`src/rtl/instruction_fetch.sv`:
```
// Instruction fetch stage: owns the PC, reads the combinational program memory and hands
// instructions to the decoder over valid/ready, with PC-relative branch redirects.
module instruction_fetch #(
  parameter int ADDR_W   = 5,
  parameter int DATA_W   = 16,
  parameter int END_ADDR = 31
) (
  input  logic                     clk,
  input  logic                     rst,
  input  logic                     start,
  output logic [ADDR_W-1:0]        pm_addr,
  input  logic [DATA_W-1:0]        pm_data,
  output logic [DATA_W-1:0]        instr,
  output logic [ADDR_W-1:0]        instr_pc,
  output logic                     instr_valid,
  input  logic                     instr_ready,
  input  logic                     br_taken,
  input  logic [ADDR_W-1:0]        br_pc,
  input  logic signed [10:0]       br_offset,
  output logic                     halted
);

  localparam int SUM_W = ((ADDR_W > 11) ? ADDR_W : 11) + 1;

  typedef enum logic [1:0] {IDLE, FETCH, HALT} state_t;

  state_t              state_q, state_d;
  logic [ADDR_W-1:0]   pc_q, pc_d;
  logic [ADDR_W-1:0]   instr_pc_q, instr_pc_d;
  logic [DATA_W-1:0]   instr_q, instr_d;
  logic                instr_valid_q, instr_valid_d;
  logic                halted_q, halted_d;
  logic [ADDR_W-1:0]   br_target;

  // Target is relative to the instruction after the branch; wraps modulo the PC width.
  function automatic logic [ADDR_W-1:0] branch_target(input logic [ADDR_W-1:0] pc,
                                                      input logic signed [10:0] off);
    logic signed [SUM_W-1:0] base;
    logic signed [SUM_W-1:0] ext;
    logic signed [SUM_W-1:0] sum;
    base = $signed({{(SUM_W-ADDR_W){1'b0}}, pc});
    ext  = $signed({{(SUM_W-11){off[10]}}, off});
    sum  = base + ext + $signed(SUM_W'(1));
    return sum[ADDR_W-1:0];
  endfunction

  assign br_target = branch_target(br_pc, br_offset);

  always_comb begin
    state_d       = state_q;
    pc_d          = pc_q;
    instr_d       = instr_q;
    instr_pc_d    = instr_pc_q;
    instr_valid_d = instr_valid_q;
    case (state_q)
      IDLE: begin
        if (start) begin
          pc_d    = '0;
          state_d = FETCH;
        end
      end
      FETCH: begin
        if (br_taken) begin
          pc_d          = br_target;
          instr_valid_d = 1'b0;
        end else if (!instr_valid_q || instr_ready) begin
          instr_d       = pm_data;
          instr_pc_d    = pc_q;
          instr_valid_d = 1'b1;
          pc_d          = pc_q + ADDR_W'(1);
          if (pc_q == ADDR_W'(END_ADDR)) state_d = HALT;
        end
      end
      HALT: begin
        if (br_taken) begin
          pc_d          = br_target;
          instr_valid_d = 1'b0;
          state_d       = FETCH;
        end else if (instr_valid_q && instr_ready) begin
          instr_valid_d = 1'b0;
        end
      end
      default: state_d = IDLE;
    endcase
    halted_d = (state_d == HALT);
  end

  always_ff @(posedge clk or posedge rst) begin
    if (rst) begin
      state_q       <= IDLE;
      pc_q          <= '0;
      instr_q       <= '0;
      instr_pc_q    <= '0;
      instr_valid_q <= 1'b0;
      halted_q      <= 1'b0;
    end else begin
      state_q       <= state_d;
      pc_q          <= pc_d;
      instr_q       <= instr_d;
      instr_pc_q    <= instr_pc_d;
      instr_valid_q <= instr_valid_d;
      halted_q      <= halted_d;
    end
  end

  assign pm_addr     = pc_q;
  assign instr       = instr_q;
  assign instr_pc    = instr_pc_q;
  assign instr_valid = instr_valid_q;
  assign halted      = halted_q;

endmodule
```
`config.mk`:
```
export PLATFORM = ihp-sg13g2
export DESIGN_NAME = instruction_fetch
export DESIGN_NICKNAME = d
export VERILOG_FILES = /design/src/rtl/instruction_fetch.sv
export SDC_FILE = /design/constraint.sdc
export NUM_CORES = 1
export LEC_CHECK = 0
export CAP_MARGIN = 20
export CORE_ASPECT_RATIO = 0.75
export CORE_MARGIN = 24
export CORE_UTILIZATION = 34
export CTS_CLUSTER_DIAMETER = 80
export DETAILED_ROUTE_END_ITERATION = 7
export DONT_BUFFER_PORTS = 1
export GPL_TIMING_DRIVEN = 0
export MAX_ROUTING_LAYER = Metal4
export PLACE_DENSITY_LB_ADDON = 0.25
export SYNTH_ARGS = -nofsm -noshare
export SYNTH_HDL_FRONTEND = slang
export SYNTH_SLANG_ARGS = --single-unit
```
`constraint.sdc`:
```
create_clock -name clk -period 2.1 [get_ports clk]
set_input_delay 0.315 -clock clk [delete_from_list [all_inputs] [get_ports clk]]
set_output_delay 0.315 -clock clk [all_outputs]
set_load 0.02 [all_outputs]
```
---- Word level (Yosys, flattened, before mapping) ----
Index checks and enable logic that the tools add are counted.
Widths: inputs -> output; s select.
storage, ports and cells
  bits in registers ....................... 30
  input bits .............................. 37
  output and inout port bits .............. 28
  word-level logic and storage cells ...... 43
cells by class
  add/sub/neg operators ................... 3
  equal/unequal tests ..................... 8
  multiplexer cells ....................... 16
  bitwise operators ....................... 1
  reduce and logical (&&, ||, !) cells .... 9
operator list
  cell                 number
  $mux 5               4
  $pmux 5 s3           1
  $mux 2               5
  $ne 3x3->1 const B   2
  $pmux 2 s3           1
  $reduce_and 3->1     2
  $add 5x1->5 const B  1
  $add 5x2->5 const B  1
  $add 5x5->5          1
  $eq 5x5->1 const B   1
  $eq 2x2->1 const B   2
  $mux 1               4
  $ne 2x2->1 const B   2
  $reduce_and 4->1     1
  $reduce_bool 3->1    1
  $eq 2x1->1 const B   1
  $logic_not 2->1      1
  $pmux 1 s2           1
  $reduce_bool 2->1    1
  $logic_and 1x1->1    1
  $logic_not 1->1      1
  $logic_or 1x1->1     1
  $not 1->1            1

---- Longest topological paths before layout ----
Gate-level depths: netlist (run 1).
  depth after elaboration ................. 6
  gate-level depth with buffers ........... 6

---- Worst setup path before layout (run 1) ----
No wires, ideal clock.
  kind .................................... input port to flip-flop
  start ................................... input br_pc[0]
  end ..................................... register pc_q[4], in the netlist pm_addr[4]
  setup time .............................. 133 ps
  arrival time ............................ 969 ps
  required time ........................... 1967 ps
  setup slack ............................. 998 ps
  cell stages on the path ................. 5
  buffers on the path ..................... 0
  cells stage by stage .................... or2_2 a221oi_1 and4_1 or3_1 nand4_1
on the way
  word-level cells in the longest chain between the ends .. 4
  elaborated cells between the ends (all ways) .. 5
  those cells by class .................... 2 x add/sub; 3 x mux
ends and longest elaborated chain
  element                           line    text
  start: declaration                18      input logic [ADDR_W-1:0] br_pc,
  $add 5x5->5 (*)                   43      sum = base + ext + $signed(SUM_W'(1));
  $add 5x2->5 (*)                   43
  $mux 5, on equally long branches  75, 63
  $pmux 5 s3 (*)                    55      case (state_q)
  end signal: assignment            98      pc_q <= pc_d;
  end: declaration                  28      logic [ADDR_W-1:0] pc_q, pc_d;
Mark *: on every way between the ends. The rest lies on a longest branch, timed or not. The select of a mux whose other input is x is not followed.
A chain may end at the register's enable or synchronous reset.

==> results of run 1 <==
## through the flow
stage | hold WS (ps) | total power [µW] | cells
after floorplan | 349 | 1300 | 136
after global placement | 384 | 1380 | 136
after detailed placement | 387 | 1400 | 143
after CTS | 214 | 1690 | 155
after global routing | 200 | 1760 | 155
final | 224 | 1670 | 155
## how the worst max path moves through the flow
stage,end,slack (ps)
finish,instr[15],640
global route,instr[15],540
CTS,instr[10],630
detailed placement,instr[10],540
global placement,instr_valid,900
floorplan,pm_addr[4],1000
## kinds of logic after synthesis
family	Yosys count
AOI/OAI and AO/OA	27
and+or+nand+nor	41
DFF	29
xor gates and xnor gates	9
muxes	21
buffers and inverters	9
## area by class of cell
type	count	area (µm²)
fill	452	4450
sequential	29	1420
multi-input combinational	98	1150
clock buffer	9	131
buffer	4	63.5
timing repair buffer	7	50.8
inverter	5	27.2
clock inverter	3	16.3
## cells in the mapped netlist
master	n
a21o_1	1
a21oi_1	5
a221oi_1	2
a22oi_1	1
and2_1	9
and3_1	2
and4_1	1
buf_1	1
buf_2	1
buf_8	2
dfrbpq_1	29
inv_1	5
mux2_1	21
nand2_1	8
nand2b_1	2
nand3_1	1
nand3b_1	1
nand4_1	1
nor2_1	6
nor2b_1	2
nor3_1	5
nor3_2	1
o21ai_1	18
or2_2	1
or3_1	1
xnor2_1	8
xor2_1	1
## flip-flops by register name, summed over array words and instances (netlist names)
signal / flops
pm_addr: 5
halted: 1
instr: 16
instr_pc: 5
instr_valid: 1
state_q: 1
## critical path: cells and delay by family (launching register included)
family        cells  cell delay (ps)
mux               1              220
simple gates      2              450
buf+inv           2              370
flops             1              300
## metal layers
layer,global-route usage,part of all wire,vias to the layer above
Metal2,0.103,0.51,493
Metal3,0.0689,0.48,26
Metal1,-,-,540
Metal5,-,0,-
Metal4,0,0.011,0
## where the power goes
group          internal [µW]  switching (µW)
registers                957             198
clock network            161             134
logic                    132            89.1
total                   1250             421
==> out/qor.yml, run 1 <==
relSlewSlack: 0.877
die_y_um: 125
finish.utilization: 0.391
timing.final.crit_share: 0.693
metal2_length_mm: 2.85
netlist_instances: 136
final_cell_mix: "dfrbpq_1, mux2_1, o21ai_1"
clock_latency_ps: 210
synth_comb_area_leader: "multiplexers"
outcome: "finished clean"
drc: 0
rrSetupSlack_ps: 640
cts_tree: "done"
netlist_area_mm2: 0.00266
maxSlewViolCount: 0
cp.required_ps: 2190
gp_congestion: 0.650
r2r_start: "halted"
grt_max_degree: 10
synth_area_leaders: "dfrbpq_1, mux2_1, o21ai_1"
synth_xor_area_frac: 0.0491
grt_use_total: 0.0582
synthMuxAreaShare: 0.143
reg2reg_to: "instr[15]"
final_common_cell: "dfrbpq_1"
whs_endpoint: "instr[0]"
fin_skew_ps: 4.19
via_per_inst: 6.83
power.leakage_uw: 0.292
drv_fanout: 0
reg2regPathDepth: 5
worst_pin_slew_ps: 309
cts_buffers: 9
layout-drive-gt1-share: 0.0903
finalSetupTns_ps: 0
finalHoldViolCount: 0
powerDensity_mw_per_mm2: 584
synth-compound-area-share: 0.0981
grt_pass1_vias: 1096
critPathArrivalTime_ps: 1550
slowest_stage: "dfrbpq_1"
antenna_found_initial: 0
vias: 1059
synth-simple-area-share: 0.142
whs_path_depth: 1
drtIter0Drc: 79
final.setup.worst_slack_ps: 644
rsz0062_at_grt: "no"
route.metal4.wl_um: 63
wire_per_inst_um: 36.1
setup_violations: 0
worstHoldStart: "pm_data[0]"
portBuffers: 0
num_rows: 19
cp-startpoint: "halted"
hold_path.class: "input pin to flop"
place_ws_ps: 543
dp_hpwl_mm: 4.60
h-tree-depth: 3
cts_resized: 0
taps: 0
clk_pin_slew_ps: 40
avgSynthCellArea_um2: 19.6
vdd_drop_max_mv: 4.19
firstDrtPassIters: 4
die-area_mm2: 0.0187
core-area_mm2: 0.00731
fin_nets: 191
grt_pass1_wl_mm: 8.25
wl_mm: 5.60
synth_area_leader_cell: "dfrbpq_1"
ioPinCount: 65
yosys_register_bits: 29
critPathCaptureType: "flop"
gr-total-overflow: 0
critPathMaxFanout: 9
cap_violations: 0
ant_nets: 0
clockRootBuffer: "buf_4"
start_kind: "flop"
placed_cell_area_mm2: 0.00271
synth.distinct_cells: 27
fin_crit_ps: 1460
synthesis.nets: 173
numClockSinks: 29
fin_area_mm2: 0.00286
areaGrowthSynthToFinish_pct: 7.43
cts_buffer_depth: 2
num_antenna_cells: 0
fmax_mhz: 687
wl_metal3_mm: 2.68
ys_seq_area_frac: 0.534
yosysTopAreaCellShare: 0.534
die_w_um: 150
critical_path_class: "flop to flop"
cts_hold_buf: 0
yosys_warnings: 1
crit_path_cell_trace: "nand2b_1 > nor3_2 > buf_8 > buf_1 > mux2_1"
post-cts-setup-buffers: 0
cp_slowest_stage_delay_ps: 300
start_util: 0.364
No activity file was read; power rests on OpenSTA's default activity.
==> run 2: changes to the inputs <==
==> constraint.sdc (replaced) <==
create_clock -name clk -period 1.4 [get_ports clk]
set_input_delay 0.21 -clock clk [delete_from_list [all_inputs] [get_ports clk]]
set_output_delay 0.21 -clock clk [all_outputs]
set_load 0.02 [all_outputs]
==> run 2 against run 1 <==
- non-clock buffer count grew 2
- utilization grew 0.47 points
- clock skew about the same
- critical path depth up 1
- worst hold slack worse by 110 ps
- routed wire length increased by 0.71%
- clock power grew 50%
- register-to-register slack worse by 530 ps
- global-route usage barely moved
- count of clock-buffer cells in the layout is the same
- sequential power grew 50%
==> out/qor.yml, run 2 (same netlist as run 1, synthesis figures left out) <==
relSlewSlack: 0.901  # was 0.877
power_uw: 2520  # was 1670 µW
numClockSinks: 29  # unchanged
largest_register_ffs: 16  # unchanged
start_kind: "flop"  # unchanged
vias: 1074  # was 1059
fin_skew_ps: 4.49  # was 4.19 ps
die_y_um: 125  # unchanged
dp_hpwl_mm: 4.60  # unchanged
switchingPower_uw: 637  # was 421 µW
taps: 0  # unchanged
finalHoldViolCount: 0  # unchanged
start_util: 0.364  # unchanged
p_sw_frac: 0.253  # was 0.252
cts_buffer_depth: 2  # unchanged
clkPwrFrac: 0.176  # about the same
antenna_found_initial: 0  # unchanged
grt_pass1_vias: 1102  # was 1096
maxSlewViolCount: 0  # unchanged
drv_fanout: 0  # unchanged
layout-drive-gt1-share: 0.108  # was 0.0903
clock_latency_ps: 220  # was 210 ps
gr-total-overflow: 0  # unchanged
clk_pin_slew_ps: 40  # about the same
hold_path.class: "input pin to flop"  # unchanged
num-fill-cells: 452  # unchanged
hold_ws_ps: 119  # was 224 ps
grt_pass1_wl_mm: 8.31  # was 8.25 mm
cts_tree: "done"  # unchanged
cts_hold_buf: 0  # unchanged
fin_nets: 193  # was 191
areaGrowthSynthToFinish_pct: 8.73  # was 7.43%
p_seq_frac: 0.688  # was 0.691
path_delay_family: "buffers and inverters"  # was simple AND/OR/NAND/NOR gates
die-area_mm2: 0.0187  # unchanged
critPathCaptureType: "flop"  # unchanged
ant_nets: 0  # unchanged
num_antenna_cells: 0  # unchanged
ioPinCount: 65  # unchanged
crit_path_cell_trace: "nand2b_1 > nor3_2 > buf_8 > buf_8 > buf_1 > mux2_1"  # was nand2b_1 > nor3_2 > buf_8 > buf_1 > mux2_1
power.leakage_uw: 0.291  # was 0.292 µW
final_common_cell: "dfrbpq_1"  # unchanged
seq_area_mm2: 0.00142  # about the same
timing.final.crit_share: 0.920  # was 0.693
rsz0062_at_grt: "no"  # unchanged
dp_cells: 143  # unchanged
drtIter0Drc: 58  # was 79
cp.buffers_inverters: 3  # was 2
cp_slowest_stage_delay_ps: 270  # was 300 ps
fin_crit_ps: 1290  # was 1460 ps
drc: 0  # unchanged
clockRootBuffer: "buf_4"  # unchanged
h-tree-depth: 3  # unchanged
wire_per_inst_um: 35.9  # was 36.1 µm
cts_buffers: 9  # unchanged
internal_power_uw: 1880  # was 1250 µW
worst_pin_slew_ps: 247  # was 309 ps
finalNonFillerCells: 157  # was 155
multi_input_area_mm2: 0.00115  # unchanged
rrSetupSlack_ps: 110  # was 640 ps
critical_path_class: "flop to flop"  # unchanged
portBuffers: 0  # unchanged
grt_use_total: 0.0585  # was 0.0582
cp.required_ps: 1490  # was 2190 ps
num_rows: 19  # unchanged
wl_mm: 5.64  # was 5.60 mm
grt_max_degree: 10  # unchanged
final_cell_mix: "dfrbpq_1, mux2_1, o21ai_1"  # unchanged
firstDrtPassIters: 4  # unchanged
placed_cell_area_mm2: 0.00271  # unchanged
fmax_mhz: 777  # was 687 MHz
core-area_mm2: 0.00731  # unchanged
setup_violations: 0  # unchanged
crit_top_cell: "buf_8"
via_per_inst: 6.84  # was 6.83
critPathMaxFanout: 8  # was 9
cap_violations: 0  # unchanged
fin_area_mm2: 0.00289  # was 0.00286 mm²
outcome: "finished clean"  # unchanged
gp_congestion: 0.650  # unchanged
vdd_drop_max_mv: 6.34  # was 4.19 mV
powerDensity_mw_per_mm2: 871  # was 584 mW/mm²
slowest_stage: "dfrbpq_1"  # unchanged
critPathArrivalTime_ps: 1380  # was 1550 ps
p_comb_frac: 0.136  # was 0.132
die_w_um: 150  # unchanged
==> run 2: path summary, 6_finish.rpt <==
kind,startpoint,end,cells after the start
min in group asynchronous,rst,instr[5],2
max in group asynchronous,rst,instr[14],4
setup / recovery,state_q[0],instr[3],6
hold / removal,pm_data[0],instr[0],1
setup reg to reg,state_q[0],instr[3],6
hold reg to reg,halted,instr_valid,1
==> run 2: per-layer routing <==
metal | vias up | wire length (µm) | global-route usage
Metal1 | 544 | - | -
Metal2 | 491 | 2860 | 0.104
Metal3 | 39 | 2670 | 0.0689
Metal4 | 0 | 109 | 0
Metal5 | - | 0 | -
==> run 2: area by class of cell <==
type / instances / share of cell area
inverter: 5 / 0.00940
clock inverter: 3 / 0.00564
sequential: 29 / 0.492
buffer: 4 / 0.0219
multi-input combinational: 98 / 0.397
clock buffer: 9 / 0.0451
timing repair buffer: 9 / 0.0288
==> run 2: metrics by stage <==
step           utilization  setup WS, ps  setup TNS [ps]
3_5_place_dp         0.371         -56.8            -616
6_report             0.396           112               0
5_1_grt              0.396          37.9               0
4_1_cts              0.395          50.2               0
3_3_place_gp         0.364           219               0
2_1_floorplan            -           356               0
==> run 2: worst register-to-register path: stages (launching register included) <==
cell      delay, ps
dfrbpq_1        270
nand2b_1        140
nor3_2          150
buf_8           120
buf_8            70
buf_1           200
mux2_1          220
==> run 2: power by group through the flow <==
stage	sequential (µW)	clock (µW)	combinational, µW
after global routing	1780	492	383
after CTS	1760	454	343
final	1730	443	342
after detailed placement	1770	0	330
after floorplan	1670	0	284
after global placement	1760	0	314
==> run 2: what timing repair did <==
action,in CTS,in global routing
gates resized for setup,0,2
pin swaps,1,0
setup buffers,2,0
gates cloned,0,0
endpoints found under the setup margin,15,15
==> run 3: changes to the inputs <==
--- a/config.mk
+++ b/config.mk
@@ -14,7 +14,7 @@
 export DONT_BUFFER_PORTS = 1
 export GPL_TIMING_DRIVEN = 0
 export MAX_ROUTING_LAYER = Metal4
-export PLACE_DENSITY_LB_ADDON = 0.25
+export PLACE_DENSITY_LB_ADDON = 0.08
 export SYNTH_ARGS = -nofsm -noshare
 export SYNTH_HDL_FRONTEND = slang
 export SYNTH_SLANG_ARGS = --single-unit
==> run 3 against run 2 <==
- clock power is essentially flat
- count of clock-buffer cells in the layout unchanged
- first-iteration DRC count decreased by 14%
- largest cell class unchanged
- setup slack worse by 8.4 ps
- sequential power barely moved
- critical path type unchanged
==> out/qor.yml, run 3 (same netlist as run 1, synthesis figures left out) <==
drc: 0  # unchanged
taps: 0  # unchanged
whs_path_depth: 1  # unchanged
relSlewSlack: 0.900  # was 0.901
grt_max_degree: 10  # unchanged
finalSetupTns_ps: 0  # unchanged
whs_endpoint: "instr[15]"  # was instr[0]
clockRootBuffer: "buf_4"  # unchanged
cts_tree: "done"  # unchanged
timing.final.crit_share: 0.926  # was 0.920
final_common_cell: "dfrbpq_1"  # unchanged
via_per_inst: 6.46  # was 6.84
outcome: "finished clean"  # unchanged
final.setup.worst_slack_ps: 104  # was 112 ps
setup_violations: 0  # unchanged
areaGrowthSynthToFinish_pct: 8.66  # was 8.73%
ant_nets: 0  # unchanged
reg2reg_to: "instr[0]"  # was instr[3]
drv_fanout: 0  # unchanged
ioPinCount: 65  # unchanged
die_w_um: 150  # unchanged
cp.required_ps: 1500  # was 1490 ps
hold_path.class: "input pin to flop"  # unchanged
worst_pin_slew_ps: 250  # was 247 ps
layout-drive-gt1-share: 0.102  # was 0.108
critPathCaptureType: "flop"  # unchanged
gr-total-overflow: 0  # unchanged
grt_use_total: 0.0603  # was 0.0585
portBuffers: 0  # unchanged
cap_violations: 0  # unchanged
fin_area_mm2: 0.00289  # about the same
power.leakage_uw: 0.291  # about the same
clock_latency_ps: 220  # about the same
fin_skew_ps: 4.66  # was 4.49 ps
final_cell_mix: "dfrbpq_1, mux2_1, o21ai_1"  # unchanged
core-area_mm2: 0.00731  # unchanged
fin_crit_ps: 1300  # was 1290 ps
power_uw: 2520  # about the same
maxSlewViolCount: 0  # unchanged
die_y_um: 125  # unchanged
h-tree-depth: 3  # unchanged
num-fill-cells: 456  # was 452
reg2regPathDepth: 6  # unchanged
hold_ws_ps: 115  # was 119 ps
fin_nets: 193  # unchanged
vdd_drop_max_mv: 6.13  # was 6.34 mV
wl_mm: 5.69  # was 5.64 mm
clk_pin_slew_ps: 40  # about the same
place_ws_ps: -64.4  # was -56.8 ps
largest_register_ffs: 16  # unchanged
cts_buffers: 9  # unchanged
vias: 1015  # was 1074
finalHoldViolCount: 0  # unchanged
num_rows: 19  # unchanged
grt_pass1_vias: 1115  # was 1102
gp_congestion: 0.598  # was 0.650
num_antenna_cells: 0  # unchanged
numClockSinks: 29  # unchanged
powerDensity_mw_per_mm2: 871  # about the same
wire_per_inst_um: 36.3  # was 35.9 µm
r2r_start: "halted"  # was state_q[0]
grt_pass1_wl_mm: 8.37  # was 8.31 mm
critPathMaxFanout: 9  # was 8
dp_hpwl_mm: 4.53  # was 4.60 mm
cts_buffer_depth: 2  # unchanged
start_kind: "flop"  # unchanged
placed_cell_area_mm2: 0.00271  # unchanged
die-area_mm2: 0.0187  # unchanged
firstDrtPassIters: 4  # unchanged
critical_path_class: "flop to flop"  # unchanged
critPathArrivalTime_ps: 1400  # was 1380 ps
worstHoldStart: "pm_data[15]"  # was pm_data[0]
fmax_mhz: 771  # was 777 MHz
start_util: 0.364  # unchanged
antenna_found_initial: 0  # unchanged
drtIter0Drc: 50  # was 58
rsz0062_at_grt: "no"  # unchanged
rrSetupSlack_ps: 100  # was 110 ps
run 3: worst max path at each step:
stage	startpoint	end	cells after the start
after CTS	halted	instr[12]	6
after floorplan	halted	instr_pc[0]	4
final	halted	instr[0]	6
after detailed placement	br_taken	instr[6]	6
after global routing	halted	instr[8]	6
after global placement	halted	instr[12]	4
run 3: cell type report:
| cell class | count | area, µm² | share of cell area |
|---|---|---|---|
| sequential | 29 | 1420 | 0.491 |
| multi-input combinational | 98 | 1150 | 0.398 |
| clock buffer | 9 | 131 | 0.0452 |
| timing repair buffer | 9 | 83.5 | 0.0289 |
| buffer | 4 | 63.5 | 0.0220 |
| inverter | 5 | 27.2 | 0.00941 |
| clock inverter | 3 | 16.3 | 0.00565 |
run 3: layer usage:
layer / track usage / part of all wire / wire, µm
Metal2: 0.105 / 0.56 / 3170
Metal3: 0.0728 / 0.44 / 2510
Metal4: 0 / 0.0019 / 11
Metal5: - / 0 / 0
run 3: stage by stage:
stage,std cells,util
floorplan,136,-
global placement,136,0.364
detailed placement,143,0.371
CTS,157,0.395
global route,157,0.396
finish,157,0.396
run 3: critical path: stages (launching register included):
cell	delay [ps]
dfrbpq_1	300
nand2b_1	170
nor3_2	130
buf_8	100
buf_8	70
buf_1	200
mux2_1	210
run 3: repair_timing:
item	4_1_cts	5_1_grt
hold endpoints to repair	0	0
resized for setup	0	1
setup buffers	2	0
hold buffers	0	0
endpoints found under the setup margin	16	1
pin swaps	1	0
cloned	0	0
run 3: power breakdown:
part           internal, µW  switching, µW  total (µW)
clock                   241            204         445
sequential             1440            293        1730
combinational           206            140         345
total                  1880            637        2520
